**config.mk**
```make
export PLATFORM = asap7
export DESIGN_NAME = fetch_unit
export DESIGN_NICKNAME = d
export VERILOG_FILES = /design/src/rtl/fetch_pkg.sv /design/src/rtl/fetch_fifo.sv /design/src/rtl/fetch_unit.sv
export SDC_FILE = /design/constraint.sdc
export NUM_CORES = 1
export LEC_CHECK = 0
export BUFFER_PORTS_ARGS = -buffer_cell BUFx4_ASAP7_75t_R
export CAP_MARGIN = 40
export CORE_MARGIN = 2.5
export CORE_UTILIZATION = 40
export CORNER = WC
export CTS_BUF_LIST = BUFx4_ASAP7_75t_R
export DETAILED_ROUTE_END_ITERATION = 10
export SLEW_MARGIN = 5
export SYNTH_ARGS = -nofsm -noshare
export SYNTH_HDL_FRONTEND = slang
export SYNTH_SLANG_ARGS = --single-unit
```
**constraint.sdc**
```tcl
# times in ps, capacitances in fF
create_clock -name clk -period 490 [get_ports clk]
set_input_delay 98 -clock clk [delete_from_list [all_inputs] [get_ports clk]]
set_output_delay 98 -clock clk [all_outputs]
set_load 5 [all_outputs]
```
**src/rtl/fetch_pkg.sv**
```systemverilog
// Shared fetch-unit types: buffer entry layout, FSM states and default parameters.
package fetch_pkg;

  localparam int unsigned WORD_W       = 16;
  localparam int unsigned DEPTH_DEF    = 4;
  localparam logic [WORD_W-1:0] RESET_PC_DEF = 16'h0000;

  typedef enum logic [1:0] {
    ST_FETCH  = 2'd0,
    ST_STALL  = 2'd1,
    ST_HALTED = 2'd2
  } fetch_state_e;

  typedef struct packed {
    logic [WORD_W-1:0] pc;
    logic [WORD_W-1:0] instr;
  } fetch_entry_t;

  // Sequential fetch address; wraps naturally at the top of the 16-bit space.
  function automatic logic [WORD_W-1:0] pc_inc(input logic [WORD_W-1:0] pc);
    return pc + WORD_W'(1);
  endfunction

endpackage

```
**src/rtl/fetch_fifo.sv**
```systemverilog
// Instruction buffer: DEPTH entries of {pc, instr}, registered head, flush clears pointers.
module fetch_fifo
  import fetch_pkg::*;
#(
  parameter int unsigned DEPTH = DEPTH_DEF
) (
  input  logic                   clk,
  input  logic                   reset,
  input  logic                   i_push,
  input  fetch_entry_t           i_data,
  input  logic                   i_pop,
  input  logic                   i_flush,
  output fetch_entry_t           o_head,
  output logic                   o_valid,
  output logic [$clog2(DEPTH):0] o_count
);

  localparam int unsigned PTR_W = $clog2(DEPTH);
  localparam int unsigned CNT_W = PTR_W + 1;

  fetch_entry_t     r_mem [DEPTH];
  logic [PTR_W-1:0] r_rd_ptr;
  logic [PTR_W-1:0] r_wr_ptr;
  logic [CNT_W-1:0] r_count;
  logic             w_pop;

  assign w_pop = i_pop && (r_count != '0);

  always_ff @(posedge clk or negedge reset) begin
    if (!reset) begin
      r_rd_ptr <= '0;
      r_wr_ptr <= '0;
      r_count  <= '0;
      for (int i = 0; i < int'(DEPTH); i++) begin
        r_mem[i] <= '0;
      end
    end else if (i_flush) begin
      r_rd_ptr <= '0;
      r_wr_ptr <= '0;
      r_count  <= '0;
    end else begin
      if (i_push) begin
        r_mem[r_wr_ptr] <= i_data;
        r_wr_ptr        <= r_wr_ptr + PTR_W'(1);
      end
      if (w_pop) begin
        r_rd_ptr <= r_rd_ptr + PTR_W'(1);
      end
      case ({i_push, w_pop})
        2'b10:   r_count <= r_count + CNT_W'(1);
        2'b01:   r_count <= r_count - CNT_W'(1);
        default: r_count <= r_count;
      endcase
    end
  end

  assign o_head  = r_mem[r_rd_ptr];
  assign o_valid = (r_count != '0);
  assign o_count = r_count;

endmodule

```
**src/rtl/fetch_unit.sv**
```systemverilog
// Instruction fetch: credit-limited requests to unified memory, buffered responses, redirect/halt control.
module fetch_unit
  import fetch_pkg::*;
#(
  parameter int unsigned       DEPTH    = DEPTH_DEF,
  parameter logic [WORD_W-1:0] RESET_PC = RESET_PC_DEF
) (
  input  logic              clk,
  input  logic              reset,
  output logic              mem_req,
  output logic [WORD_W-1:0] mem_addr,
  input  logic              mem_gnt,
  input  logic              mem_rvalid,
  input  logic [WORD_W-1:0] mem_rdata,
  output logic              instr_valid,
  output logic [WORD_W-1:0] instr,
  output logic [WORD_W-1:0] instr_pc,
  input  logic              instr_ready,
  input  logic              redirect,
  input  logic [WORD_W-1:0] redirect_pc,
  input  logic              halt,
  output logic              err
);

  localparam int unsigned CNT_W = $clog2(DEPTH) + 1;

  fetch_state_e      r_state;
  fetch_state_e      w_state_next;
  logic [WORD_W-1:0] r_pc;
  logic              r_out;
  logic [WORD_W-1:0] r_out_pc;
  logic              r_err;

  logic              w_mem_req;
  logic              w_grant;
  logic              w_push;
  logic              w_pop;
  logic              w_out_next;
  logic [CNT_W-1:0]  w_count;
  logic [CNT_W-1:0]  w_occ;
  logic [CNT_W-1:0]  w_cnt_next;
  logic [CNT_W-1:0]  w_occ_next;
  logic              w_fifo_valid;
  fetch_entry_t      w_push_data;
  fetch_entry_t      w_head;

  assign w_push_data = '{pc: r_out_pc, instr: mem_rdata};

  fetch_fifo #(.DEPTH(DEPTH)) u_fifo (
    .clk     (clk),
    .reset   (reset),
    .i_push  (w_push),
    .i_data  (w_push_data),
    .i_pop   (w_pop),
    .i_flush (redirect),
    .o_head  (w_head),
    .o_valid (w_fifo_valid),
    .o_count (w_count)
  );

  always_ff @(posedge clk or negedge reset) begin
    if (!reset) begin
      r_state  <= ST_FETCH;
      r_pc     <= RESET_PC;
      r_out    <= 1'b0;
      r_out_pc <= '0;
      r_err    <= 1'b0;
    end else begin
      r_state <= w_state_next;
      r_out   <= w_out_next;
      if (redirect) begin
        r_pc <= redirect_pc;
      end else if (w_grant) begin
        r_pc <= pc_inc(r_pc);
      end
      if (w_grant) begin
        r_out_pc <= r_pc;
      end
      if (mem_rvalid && !r_out) begin
        r_err <= 1'b1;
      end
    end
  end

  // Request credit counts buffered words plus the one in flight, so a response always has a slot.
  always_comb begin
    w_state_next = r_state;
    w_mem_req    = 1'b0;
    w_grant      = 1'b0;
    w_push       = 1'b0;
    w_pop        = 1'b0;
    w_out_next   = r_out;
    w_cnt_next   = w_count;
    w_occ        = w_count + CNT_W'(r_out);
    w_occ_next   = '0;

    w_mem_req  = reset && (r_state == ST_FETCH) && !halt && !redirect
                 && (w_occ < CNT_W'(DEPTH));
    w_grant    = w_mem_req && mem_gnt;
    w_push     = mem_rvalid && r_out && !redirect;
    w_pop      = w_fifo_valid && instr_ready && !redirect;
    w_out_next = w_grant || (r_out && !mem_rvalid);

    if (redirect) begin
      w_cnt_next = '0;
    end else begin
      case ({w_push, w_pop})
        2'b10:   w_cnt_next = w_count + CNT_W'(1);
        2'b01:   w_cnt_next = w_count - CNT_W'(1);
        default: w_cnt_next = w_count;
      endcase
    end
    w_occ_next = w_cnt_next + CNT_W'(w_out_next);

    if (halt) begin
      w_state_next = ST_HALTED;
    end else if (w_occ_next == CNT_W'(DEPTH)) begin
      w_state_next = ST_STALL;
    end else begin
      w_state_next = ST_FETCH;
    end
  end

  assign mem_req     = w_mem_req;
  assign mem_addr    = r_pc;
  assign instr_valid = w_fifo_valid;
  assign instr       = w_head.instr;
  assign instr_pc    = w_head.pc;
  assign err         = r_err;

endmodule
```
### Word-level counts from Yosys, hierarchy flattened

Index checks and enable logic that the tools add are counted.

| storage, ports and cells | value |
|---|---|
| register bits after elaboration | 171 |
| bits of input ports | 39 |
| word-level logic and storage cells | 78 |

| cells by class | value |
|---|---|
| add/sub/neg operators | 7 |
| $lt $le $gt $ge | 4 |
| equality and inequality tests | 5 |
| multiplexer cells | 18 |
| bitwise gates (word level) | 3 |
| reductions and logical operators | 25 |

Operators with widths:

| cell | number |
|---|---|
| 128-bit bitwise mux | 1 |
| 32-bit two-way mux | 3 |
| 32-bit binary-select mux with 2-bit select | 1 |
| 32-bit demux with 2-bit select | 1 |
| 16-bit two-way mux | 2 |
| 16-bit by 1-bit adder with 16-bit output (second input constant) | 1 |
| 1-bit logical AND | 13 |
| 3-bit case mux with 2 select lines | 2 |
| 2-bit two-way mux | 5 |
| 3-bit by 1-bit adder with 3-bit output | 2 |
| 3-bit >= comparator (second input constant) | 2 |
| 3-bit two-way mux | 2 |
| 2-bit inverter with 3-bit output | 2 |
| 2-bit nonzero test | 3 |
| 3-bit nonzero test | 2 |
| 2-bit by 1-bit adder with 2-bit output (second input constant) | 2 |
| 2-bit by 1-bit == test with 1-bit output (second input constant) | 2 |
| 2-bit == test (second input constant) | 2 |
| 1-bit zero test | 4 |
| 3-bit by 1-bit adder with 3-bit output (second input constant) | 1 |
| 3-bit == test (second input constant) | 1 |
| 3-bit by 1-bit less-than comparator with 1-bit output (second input constant) | 1 |
| 3-bit less-than comparator (second input constant) | 1 |
| 3-bit by 1-bit subtractor with 3-bit output (second input constant) | 1 |
| 5 further kinds | 5 |

### Depth between registers and ports, before layout

Gate-level depths: netlist of the first run.

| logic depth | value |
|---|---|
| depth after elaboration | 11 |
| mapped depth | 9 |
| mapped depth without buffers | 7 |

### Modules after synthesis

Synthesis of the first run repeated with hierarchy kept, for this count alone.

| unflattened totals | value |
|---|---|
| cell total of the unflattened synthesis | 930 |
| area, all modules | 132.095 µm² |

Modules (own cells, without submodules):

| module | instances | cells an instance | area an instance (µm²) |
|---|---|---|---|
| fetch_fifo | 1 | 708 | 102.322 |
| fetch_unit | 1 | 222 | 29.772 |

### Worst setup path before layout of the first run

Ideal clock, no wire load.

| timing | value |
|---|---|
| kind | reg-to-reg |
| start point | register u_fifo.r_count[2], in the netlist u_fifo.o_count[2] |
| end point | register r_state[0] |
| library setup time | 36.4 ps |
| arrival time | 423.2 ps |
| data required time | 453.6 ps |
| slack | 30.3 ps |
| stages on the path, launching flop included | 7 |
| buffers on the path | 0 |
| clock period less this slack | 459.7 ps |
| cell sequence | DFFASRHQNx1 NAND3x1 AO21x1 XOR2x2 OR4x1 OR4x1 OAI21x1 |

| between the ends | value |
|---|---|
| longest elaborated chain between the ends | 10 |

Ends and longest elaborated chain:

| element | RTL line | RTL |
|---|---|---|
| start: declaration | fetch_fifo.sv:24 | `logic [CNT_W-1:0] r_count;` |
| start signal: assignment | fetch_fifo.sv:50 | `2'b10: r_count <= r_count + CNT_W'(1);` |
| start signal: assignment | fetch_fifo.sv:51 | `2'b01: r_count <= r_count - CNT_W'(1);` |
| start signal: assignment | fetch_fifo.sv:52 | `default: r_count <= r_count;` |
| 3-bit nonzero test * | fetch_fifo.sv:58 | `assign o_valid = (r_count != '0);` |
| via instr_valid | fetch_unit.sv:15 | `output logic instr_valid,` |
| 1-bit logical AND * (2 in series) | fetch_unit.sv:101 | `w_pop = w_fifo_valid && instr_ready && !redirect;` |
| 2-bit by 1-bit == test with 1-bit output / 2-bit == test (equally long branches) | fetch_unit.sv:107 | `case ({w_push, w_pop})` |
| 3-bit case mux with 2 select lines * | fetch_unit.sv:107 |  |
| 3-bit two-way mux * | fetch_unit.sv:104 | `if (redirect) begin` |
| 3-bit by 1-bit adder with 3-bit output * | fetch_unit.sv:113 | `w_occ_next = w_cnt_next + CNT_W'(w_out_next);` |
| 3-bit == test * | fetch_unit.sv:117 | `end else if (w_occ_next == CNT_W'(DEPTH)) begin` |
| 1-bit two-way mux * | fetch_unit.sv:117 |  |
| 2-bit two-way mux * | fetch_unit.sv:115 | `if (halt) begin` |
| via w_state_next[0] | fetch_unit.sv:28 | `fetch_state_e w_state_next;` |
| end signal: assignment | fetch_unit.sv:69 | `r_state <= w_state_next;` |
| end: declaration | fetch_unit.sv:27 | `fetch_state_e r_state;` |

The timed path passes the listed nets; every way through them passes the cells marked *.
A chain may end at the register's enable or synchronous reset.

### Final worst setup path of the first run

| timing | value |
|---|---|
| start point | register u_fifo.r_rd_ptr[0] |
| end point | output instr[9] |

| between the ends | value |
|---|---|
| longest elaborated chain between the ends | 4 |

Ends and longest elaborated chain:

| element | RTL line | RTL |
|---|---|---|
| start: declaration | fetch_fifo.sv:22 | `logic [PTR_W-1:0] r_rd_ptr;` |
| start signal: assignment | fetch_fifo.sv:47 | `r_rd_ptr <= r_rd_ptr + PTR_W'(1);` |
| 2-bit inverter with 3-bit output (not written as such) | fetch_fifo.sv:57 | `assign o_head = r_mem[r_rd_ptr];` |
| 32-bit binary-select mux with 2-bit select | fetch_fifo.sv:57 |  |
| 32-bit two-way mux (not written as such) (2 in series) | fetch_fifo.sv:57 |  |
| end: declaration | fetch_unit.sv:16 | `output logic [WORD_W-1:0] instr,` |

No other way between the ends. The select of a mux whose other input is x is not followed.

==> out/summary.txt, run 1 <==
P_leak = 1.79 uW
Count leader, synth = DFFASRHQNx1
Chip Height = 22.9 um
CTS root buffer = BUFx4
WL/cell = 2.19 um
Slew at the pin with the worst max-slew slack = 231 ps
Routability-driven placement congestion ratio = 0.522
Crit-path cells = BUFx6f -> BUFx10 -> NAND2x1 -> OA211x2 -> AO21x1 -> BUFx4
Flop and latch count out of synthesis = 171
Clock Sinks = 171
Initial core utilization = 0.409
Number of clock buffers inserted by TritonCTS = 17
Worst-skew pair later-pin latency = 118 ps
Share of cells above drive strength 1 = 0.319
Tmin final = 573 ps
Fin crit share = 1.17
Core area = 314 um^2
# DRC = 0
Via count = 8721
Max-cap violations = 0
Pre-CTS WS = 28.0 ps
Count of nets after finishing = 1192
Iteration-0 DRC Markers = 223
Max-slew violation count = 0
Worst endpoint required time = 392 ps
P&R area growth vs syn = 20.7%
CTS tree = built
Pwr/cell area = 4490 nW/um^2
Final core utilization = 0.494
IO Pins = 90
Commonest cells in the netlist = DFFASRHQNx1 (171), AO21x1 (134), AND2x2 (95)
Clock-pin slew on the worst setup and hold paths = 46 ps
Slew headroom = 0.277
Placed Cells = 1255
WL final = 2830 um
Main synth FF type = DFFASRHQNx1
Max IR drop VDD = 1.57 mV
Mapped Cells = 883
Crit path max-delay cell type = DFFASRHQNx1
Largest net degree at the start of global routing = 77
Final Skew = 9.72 ps
Yosys warns = 1
Vias in the first global route = 7930
Register area share after synthesis = 0.505
Hold Fails Final Rpt = 0
Top cells by area, synth = DFFASRHQNx1 (50%), AO21x1 (9.1%), AND2x2 (6.5%)
Yosys top cell area share = 0.505
Slowest stage delay, CP = 101 ps
RSZ-0062 raised after global routing = yes
I/O Buffers = 89
Full die area = 525 um^2
FP Rows = 65
Crit path DAT = 475 ps
Crit path max fanout = 24
DP Wirelength = 1910 um
Die width = 22.9 um
Share of flip-flops with an asynchronous set or reset = 1.00
Netlist cell types = 33
DRT antenna net count = 0
Cell taking the most area after synthesis = DFFASRHQNx1
GRT Residual Overflow = 0
Placement Cell Area = 148 um^2
Vias per inst = 6.73
Global Route Usage Sum = 0.0654
Syn_area_per_cell = 0.145 um^2
Outcome = complete, but fails checks
Peak Freq = 1740 MHz
Final hold slack = 15.2 ps
FILL cells = 1707
Ant. Diodes = 0
Synthesized area = 128 um^2
Setup violators final = 33
Final worst slack = -83.1 ps
H-tree level count = 4
HP Class = input port to flop
Clock Tree Buf Depth = 2
Worst setup path class = flop to output pin
First drt pass iteration count = 3
Fin area = 155 um^2
Crit end category = output pin
Failing checks = setup timing
Startpoint Class = flop
Fin cells = 1296
First-pass GRT wire length = 4400 um
routing by layer:
metal  routed length [um]  GRT usage
M2                   1160      0.155
M5                     52     0.0129
M3                   1320      0.123
M7                      0          0
M4                    296     0.0295
M6                      0          0
worst max-delay path: cells and delay by family (launching register included):
| family | cells | cell delay, ps |
|---|---|---|
| buf+inv | 3 | 145 |
| flops | 1 | 101 |
| compound gates | 2 | 88 |
| simple gates | 1 | 16 |
stage by stage:
step	setup TNS, ps	power (uW)
after floorplan	0	435
after global placement	0	500
after CTS	-2475	702
after detailed placement	0	500
after global routing	-3119	723
final	-2292	696
power breakdown:
part           switching (uW)  internal, uW
clock network             134          66.6
registers                25.2           291
logic                    92.3          84.7
area by class of cell:
class | instances | area, um^2 | area share
inverters | 81 | 3.60 | 0.0232
clock inverters | 15 | 2.70 | 0.0174
multi-input cells | 573 | 55.8 | 0.360
repair buffers | 138 | 15.1 | 0.0974
flip-flops and latches | 171 | 64.8 | 0.418
tie cells | 171 | 7.48 | 0.0483
clock buffers | 17 | 1.74 | 0.0112
well taps | 130 | 3.79 | 0.0245
registers in the layout, indices dropped and copies added, names as in the netlist:
name	cells
u_fifo.o_count	3
u_fifo.r_wr_ptr	2
r_state	2
err	1
r_out	1
r_out_pc	16
u_fifo.r_rd_ptr	2
u_fifo.r_mem	128
mem_addr	16
cells in the final DEF, fill, tap and decap left out, types with 2 or more instances in the layout:
cell type	synthesis	routed
AND2x2	95	95
AND3x1	11	11
AND4x1	4	4
AO21x1	134	134
AO32x1	5	5
AOI21x1	51	51
BUFx10	0	2
BUFx12f	0	3
BUFx2	52	26
BUFx3	4	4
BUFx4	0	92
BUFx5	0	4
BUFx6f	1	23
CKINVDCx6p67	0	4
DFFASRHQNx1	171	171
INVx1	79	78
INVx2	1	2
INVx3	1	3
INVx4	0	3
INVx6	0	4
NAND2x1	69	69
NOR2x1	50	50
OA211x2	34	34
OA21x2	37	37
OAI21x1	19	19
OR2x2	21	21
OR3x1	10	10
OR4x1	11	11
OR5x1	3	3
TIEHIx1	1	171
XNOR2x1	4	4
XNOR2x2	7	7
cell families after synthesis:
group | count (synthesis) | synth area share
other | 1 | 0.000341
XOR/XNOR | 12 | 0.0154
AND/OR/NAND/NOR | 276 | 0.191
flip-flops | 171 | 0.505
AO/OA/AOI/OAI | 285 | 0.226
buffers and inverters | 138 | 0.0613
what timing repair did:
action,in CTS,in global routing
setup buffers,7,1
gates resized for setup,44,8
hold endpoints to repair,1,0
hold buffers,1,0
pin swaps,3,4
setup endpoints to repair,34,34
final timing paths:
| check | from | to | slack (ps) | cells past startpoint |
|---|---|---|---|---|
| max reg2reg | u_fifo.o_count[0] | r_state[0] | 12 | 9 |
| max in group asynchronous | reset | u_fifo.r_mem[88] | 226 | 3 |
| min | halt | r_state[1] | 15 | 2 |
| min in group asynchronous | reset | r_out_pc[0] | 39 | 2 |
| min reg2reg | u_fifo.r_mem[94] | u_fifo.r_mem[94] | 80 | 1 |
| max | u_fifo.r_rd_ptr[0] | instr[9] | -83 | 6 |
Note: power is estimated with default switching activity, not from simulation.
==> run 2, diff against run 1 <==
--- a/config.mk
+++ b/config.mk
@@ -8,10 +8,11 @@
 export BUFFER_PORTS_ARGS = -buffer_cell BUFx4_ASAP7_75t_R
 export CAP_MARGIN = 40
 export CORE_MARGIN = 2.5
-export CORE_UTILIZATION = 40
+export CORE_UTILIZATION = 50
 export CORNER = WC
 export CTS_BUF_LIST = BUFx4_ASAP7_75t_R
 export DETAILED_ROUTE_END_ITERATION = 10
+export PLACE_DENSITY = 0.71
 export SLEW_MARGIN = 5
 export SYNTH_ARGS = -nofsm -noshare
 export SYNTH_HDL_FRONTEND = slang
==> run 2 against run 1 <==
Via count up 2.2%; setup slack better by 15 ps; non-clock buffer count up 12; first-iteration DRC count up 16%; count of clock-buffer cells in the layout unchanged; power down 0.34%; flip-flop and latch count unchanged; register-to-register slack better by 8 ps; the run still ends with setup timing unresolved.
==> out/summary.txt, run 2 (synthesis gave the netlist of run 1 again) <==
Max-slew violation count = 0 (unchanged)
Via count = 8915 (+2.2%)
Iteration-0 DRC Markers = 259 (+16%)
Ant. Diodes = 0 (unchanged)
GRT Residual Overflow = 0 (unchanged)
First drt pass iteration count = 4 (+1)
Reg power frac = 0.458 (+0.003)
Core area = 250 um^2 (-20%)
M4 usage = 0.0296 (+0.000108)
Clock Tree Buf Depth = 2 (unchanged)
Die width = 21.0 um (-8.3%)
Fin area = 157 um^2 (+1.5%)
Slew at the pin with the worst max-slew slack = 238 ps (+6.92 ps)
Clock share of power = 0.269 (-0.020)
Clock-pin slew on the worst setup and hold paths = 44 ps (about the same)
Fin crit share = 1.14 (-0.0305)
Grt M2 use = 0.179 (+0.0246)
Chip Height = 21.0 um (-8.3%)
DRT antenna net count = 0 (unchanged)
WL/cell = 2.15 um (-1.8%)
Most flops, register = u_fifo.r_mem
Crit path DAT = 460 ps (-15 ps)
Worst-skew pair later-pin latency = 115 ps (-4 ps)
Share of cells above drive strength 1 = 0.329 (+0.0103)
DP Wirelength = 1810 um (-5.3%)
Largest net degree at the start of global routing = 72 (-6.5%)
Startpoint Class = flop
Fin cells = 1294 (-0.15%)
Max FFs per register = 128 (unchanged)
First-pass GRT wire length = 4170 um (-5.2%)
Routability-driven placement congestion ratio = 0.531 (+1.7%)
WL final = 2780 um (-1.9%)
Worst endpoint required time = 392 ps (about the same)
RSZ-0062 raised after global routing = yes
IO Pins = 90 (unchanged)
CTS tree = built
Tmin final = 558 ps (-15.0 ps)
Combinational share of power = 0.273 (+0.017)
Pwr/cell area = 4410 nW/um^2 (-1.8%)
# DRC = 0 (unchanged)
Outcome = complete, but fails checks
HP Class = input port to flop
Max-cap violations = 0 (unchanged)
Switching share of power = 0.352 (-0.00957)
P&R area growth vs syn = 22.5%
I/O Buffers = 89 (unchanged)
Psw = 244 uW (-3.0%)
CTS root buffer = BUFx4
Number of clock buffers inserted by TritonCTS = 17 (unchanged)
Failing checks = setup timing
Hold Fails Final Rpt = 0 (unchanged)
Full die area = 442 um^2 (-16%)
Peak Freq = 1790 MHz (+2.7%)
Count of nets after finishing = 1204 (+1.0%)
Initial core utilization = 0.513 (+0.104)
Worst setup path class = flop to output pin
Internal power = 448 uW (+1.1%)
Vias in the first global route = 7792 (-1.7%)
Final Skew = 9.21 ps (-0.504 ps)
GRT busiest layer = M2
Crit end category = output pin
Final worst slack = -68.2 ps (+15.0 ps)
FP Rows = 58 (-11%)
Slew headroom = 0.255 (-0.0216)
Final hold slack = 16.4 ps (+1.13 ps)
Max IR drop VDD = 2.13 mV (+36%)
P_leak = 1.89 uW (+5.8%)
M3 usage = 0.135 (+0.0120)
H-tree level count = 4 (unchanged)
Placed Cells = 1235 (-1.6%)
Vias per inst = 6.89 (+2.4%)
Most frequent cells in the layout = DFFASRHQNx1 (171), TIEHIx1 (171), AO21x1 (134), AND2x2 (95), INVx1 (78)
R2r setup slk = 21 ps (+8 ps)
Setup violators final = 32 (-3.0%)
Placement Cell Area = 148 um^2 (-0.51%)
Global Route Usage Sum = 0.0731 (+0.00768)
Crit path max fanout = 6 (-75%)
Clock Sinks = 171 (unchanged)
[run 2: cell count changes in the layout (fill, tap and decap cells not counted), moves of 2 or more]
cell,delta
NAND2x1,-5
BUFx6f,+20
BUFx2,-6
BUFx3,+5
CKINVDCx6p67,-3
BUFx4f,+5
BUFx4,-19
NAND2x2,+5
BUFx10,-2
BUFx12f,+8
INVx2,+3
[run 2: layout make-up]
class | instances | area [um^2]
clock inverters | 15 | 1.85
repair buffers | 150 | 18.5
clock buffers | 17 | 1.74
fillers | 1338 | 93.0
flip-flops and latches | 171 | 64.8
multi-input cells | 573 | 55.9
tie cells | 171 | 7.48
inverters | 81 | 3.60
well taps | 116 | 3.38
[run 2: metal layers]
metal / up-vias / share of wire / wire, um
M3: 599 / 0.46 / 1280
M2: 4947 / 0.37 / 1030
M5: 2 / 0.027 / 74
M4: 64 / 0.14 / 394
M1: 3303 / - / -
M7: - / 0 / 0
M6: 0 / 0 / 0
[run 2: path summary, 6_finish.rpt]
path	cells past startpoint	to	start
max in group asynchronous	4	u_fifo.r_mem[14]	reset
max reg2reg	6	mem_addr[15]	mem_addr[3]
max	7	instr_pc[0]	u_fifo.r_rd_ptr[0]
min	3	mem_addr[2]	redirect_pc[2]
min in group asynchronous	3	u_fifo.r_mem[97]	reset
min reg2reg	1	u_fifo.r_mem[90]	u_fifo.r_mem[90]
[run 2: critical path, cell delays in order (launching register included)]
cell	delay, ps
DFFASRHQNx1	96
BUFx3	42
BUFx12f	34
BUFx12f	28
NAND2x1	11
OA211x2	52
AO21x1	45
BUFx6f	37
[run 2: repair_timing]
action,in CTS,in global routing
pin swaps,2,5
cloned,0,13
gates resized for setup,63,56
setup buffers,7,4
endpoints found under the hold margin,5,0
setup endpoints to repair,34,34
hold buffers,3,0
[run 2: power groups by stage]
stage                     Clock, uW  Sequential (uW)  Combinational, uW
after global placement            0              326                171
after CTS                       189              317                186
final                           187              318                189
after detailed placement          0              326                172
after global routing            199              319                199
after floorplan                   0              321                115
[run 2: stage by stage]
step	TNS [ps]	util	power (uW)	setup WS (ps)
after global routing	-2468	0.628	718	-83.5
final	-1931	0.628	694	-68.2
after detailed placement	0	0.589	498	31.1
after CTS	-1912	0.614	692	-72.1
after floorplan	0	-	435	30.3
after global placement	0	0.589	497	30.3
==> run 3, diff against run 2 <==
==> constraint.sdc (replaced) <==
# times in ps, capacitances in fF
create_clock -name clk -period 617 [get_ports clk]
set_input_delay 123.4 -clock clk [delete_from_list [all_inputs] [get_ports clk]]
set_output_delay 123.4 -clock clk [all_outputs]
set_load 5 [all_outputs]
==> run 3 against run 2 <==
The flow now finishes without violations; via count is 1.6% lower; cell count is 2.3% lower; power is 22% lower; final area is 3.5% lower; worst hold slack worse by 0.24 ps; sequential share of layout area is 1.5 points higher; flip-flop and latch count stayed put; core utilization is 2.2 points lower; critical path type unchanged; largest cell class unchanged.
==> out/summary.txt, run 3 (synthesis gave the netlist of run 1 again) <==
Hold Fails Final Rpt = 0 (unchanged)
Vias in the first global route = 7835 (+0.55%)
Routability-driven placement congestion ratio = 0.531 (about the same)
Number of clock buffers inserted by TritonCTS = 17 (unchanged)
Pwr/cell area = 3580 nW/um^2 (-19%)
Clock-pin slew on the worst setup and hold paths = 44 ps (about the same)
Psw = 195 uW (-20%)
Slew headroom = 0.216 (-0.0394)
Die width = 21.0 um (unchanged)
GRT Residual Overflow = 0 (unchanged)
CTS root buffer = BUFx4
Count of nets after finishing = 1174 (-2.5%)
Initial core utilization = 0.513 (unchanged)
Startpoint Class = flop
Iteration-0 DRC Markers = 217 (-16%)
Switching share of power = 0.359 (+0.00677)
Ant. Diodes = 0 (unchanged)
Most flops, register = u_fifo.r_mem
I/O Buffers = 89 (unchanged)
Worst endpoint required time = 494 ps (+102 ps)
Worst-skew pair later-pin latency = 117 ps (+2 ps)
First-pass GRT wire length = 4190 um (+0.36%)
DRT antenna net count = 0 (unchanged)
Crit path DAT = 483 ps (+22 ps)
Final hold slack = 16.1 ps (-0.237 ps)
Share of cells above drive strength 1 = 0.307 (-0.0219)
Chip Height = 21.0 um (unchanged)
P&R area growth vs syn = 18.2%
Internal power = 347 uW (-23%)
# DRC = 0 (unchanged)
Peak Freq = 1650 MHz
Reg power frac = 0.465 (+0.007)
Tmin final = 606 ps
Fin crit share = 0.982
P_leak = 1.70 uW (-10%)
Vias per inst = 6.94 (+0.72%)
Full die area = 442 um^2 (unchanged)
WL/cell = 2.11 um (-1.6%)
IO Pins = 90 (unchanged)
WL final = 2670 um (-3.9%)
Slew at the pin with the worst max-slew slack = 251 ps (+12.6 ps)
Outcome = completed
HP Class = input port to flop
Core area = 250 um^2 (unchanged)
Crit end category = output pin
Global Route Usage Sum = 0.0733 (+0.000152)
Largest net degree at the start of global routing = 85 (+18%)
Clock share of power = 0.285 (+0.016)
Combinational share of power = 0.250 (-0.023)
CTS tree = built
Clock Sinks = 171 (unchanged)
RSZ-0062 raised after global routing = yes
Max FFs per register = 128 (unchanged)
Setup violators final = 0 (-100%)
Most frequent cells in the layout = DFFASRHQNx1 (171), TIEHIx1 (171), AO21x1 (134), BUFx4 (99), AND2x2 (95)
Via count = 8771 (-1.6%)
Worst setup path class = flop to output pin
Final core utilization = 0.606 (-0.0218)
Max IR drop VDD = 1.43 mV (-33%)
Max-cap violations = 0 (unchanged)
FP Rows = 58 (unchanged)
Crit path max fanout = 21 (+15)
DP Wirelength = 1820 um (+0.81%)
Clock Tree Buf Depth = 2 (unchanged)
First drt pass iteration count = 4 (unchanged)
Final Skew = 10.2 ps (+0.985 ps)
Max-slew violation count = 0 (unchanged)
H-tree level count = 4 (unchanged)
run 3: metal layers:
metal | global-route usage | vias to the layer above | routed length (um)
M1 | - | 3243 | -
M4 | 0.0305 | 64 | 333
M7 | 0 | - | 0
M3 | 0.140 | 562 | 1260
M5 | 0.0168 | 0 | 74
M6 | 0 | 0 | 0
M2 | 0.173 | 4902 | 1010
run 3: power groups by stage:
stage / logic (uW) / clock network, uW / registers (uW)
after floorplan: 91.4 / 0 / 255
after global placement: 135 / 0 / 259
after detailed placement: 136 / 0 / 259
after CTS: 136 / 156 / 252
after global routing: 143 / 164 / 254
final: 136 / 155 / 253
run 3: stage by stage:
| step | cell area [um^2] | total power, uW | setup TNS (ps) | setup slack, ps | std cells |
|---|---|---|---|---|---|
| after floorplan | 136 | 346 | 0 | 141 | 1053 |
| after global placement | 146 | 394 | 0 | 109 | 1226 |
| after detailed placement | 146 | 395 | 0 | 107 | 1226 |
| after CTS | 151 | 545 | 0 | 3.48 | 1259 |
| after global routing | 152 | 562 | -20.2 | -6.72 | 1264 |
| final | 152 | 543 | 0 | 11.1 | 1264 |
run 3: path summary, 6_finish.rpt:
path	startpoint	depth (start not counted)	endpoint	slack (ps)
min in group asynchronous	reset	2	u_fifo.r_mem[2]	28
worst min-delay path	halt	1	r_state[1]	16
max in group asynchronous	reset	4	u_fifo.r_mem[55]	238
worst min register to register	u_fifo.r_mem[94]	1	u_fifo.r_mem[94]	80
worst max-delay path	u_fifo.r_rd_ptr[0]	5	instr_pc[6]	11
worst max register to register	r_out	5	u_fifo.r_mem[21]	113
run 3: area by class of cell:
cell class                 instances  area (um^2)
clock buffer                      17         1.74
sequential                       171         64.8
tap                              116         3.38
inverter                          81         3.60
tie                              171         7.48
multi-input combinational        573         55.6
timing repair buffer             120         12.5
fill                            1363         98.5
clock inverter                    15         2.60
run 3: worst max-delay path, cell delays in order (launching register included):
cell and delay, ps:
DFFASRHQNx1 125, BUFx5 74, NAND2x1 19, OA211x2 55
AO21x1 40, BUFx4 52
run 3: timing repair:
item,4_1_cts,5_1_grt
hold endpoints to repair,13,0
hold buffers,1,0
gates resized for setup,8,19
gates cloned,0,1
endpoints found under the setup margin,28,27
setup buffers,0,4
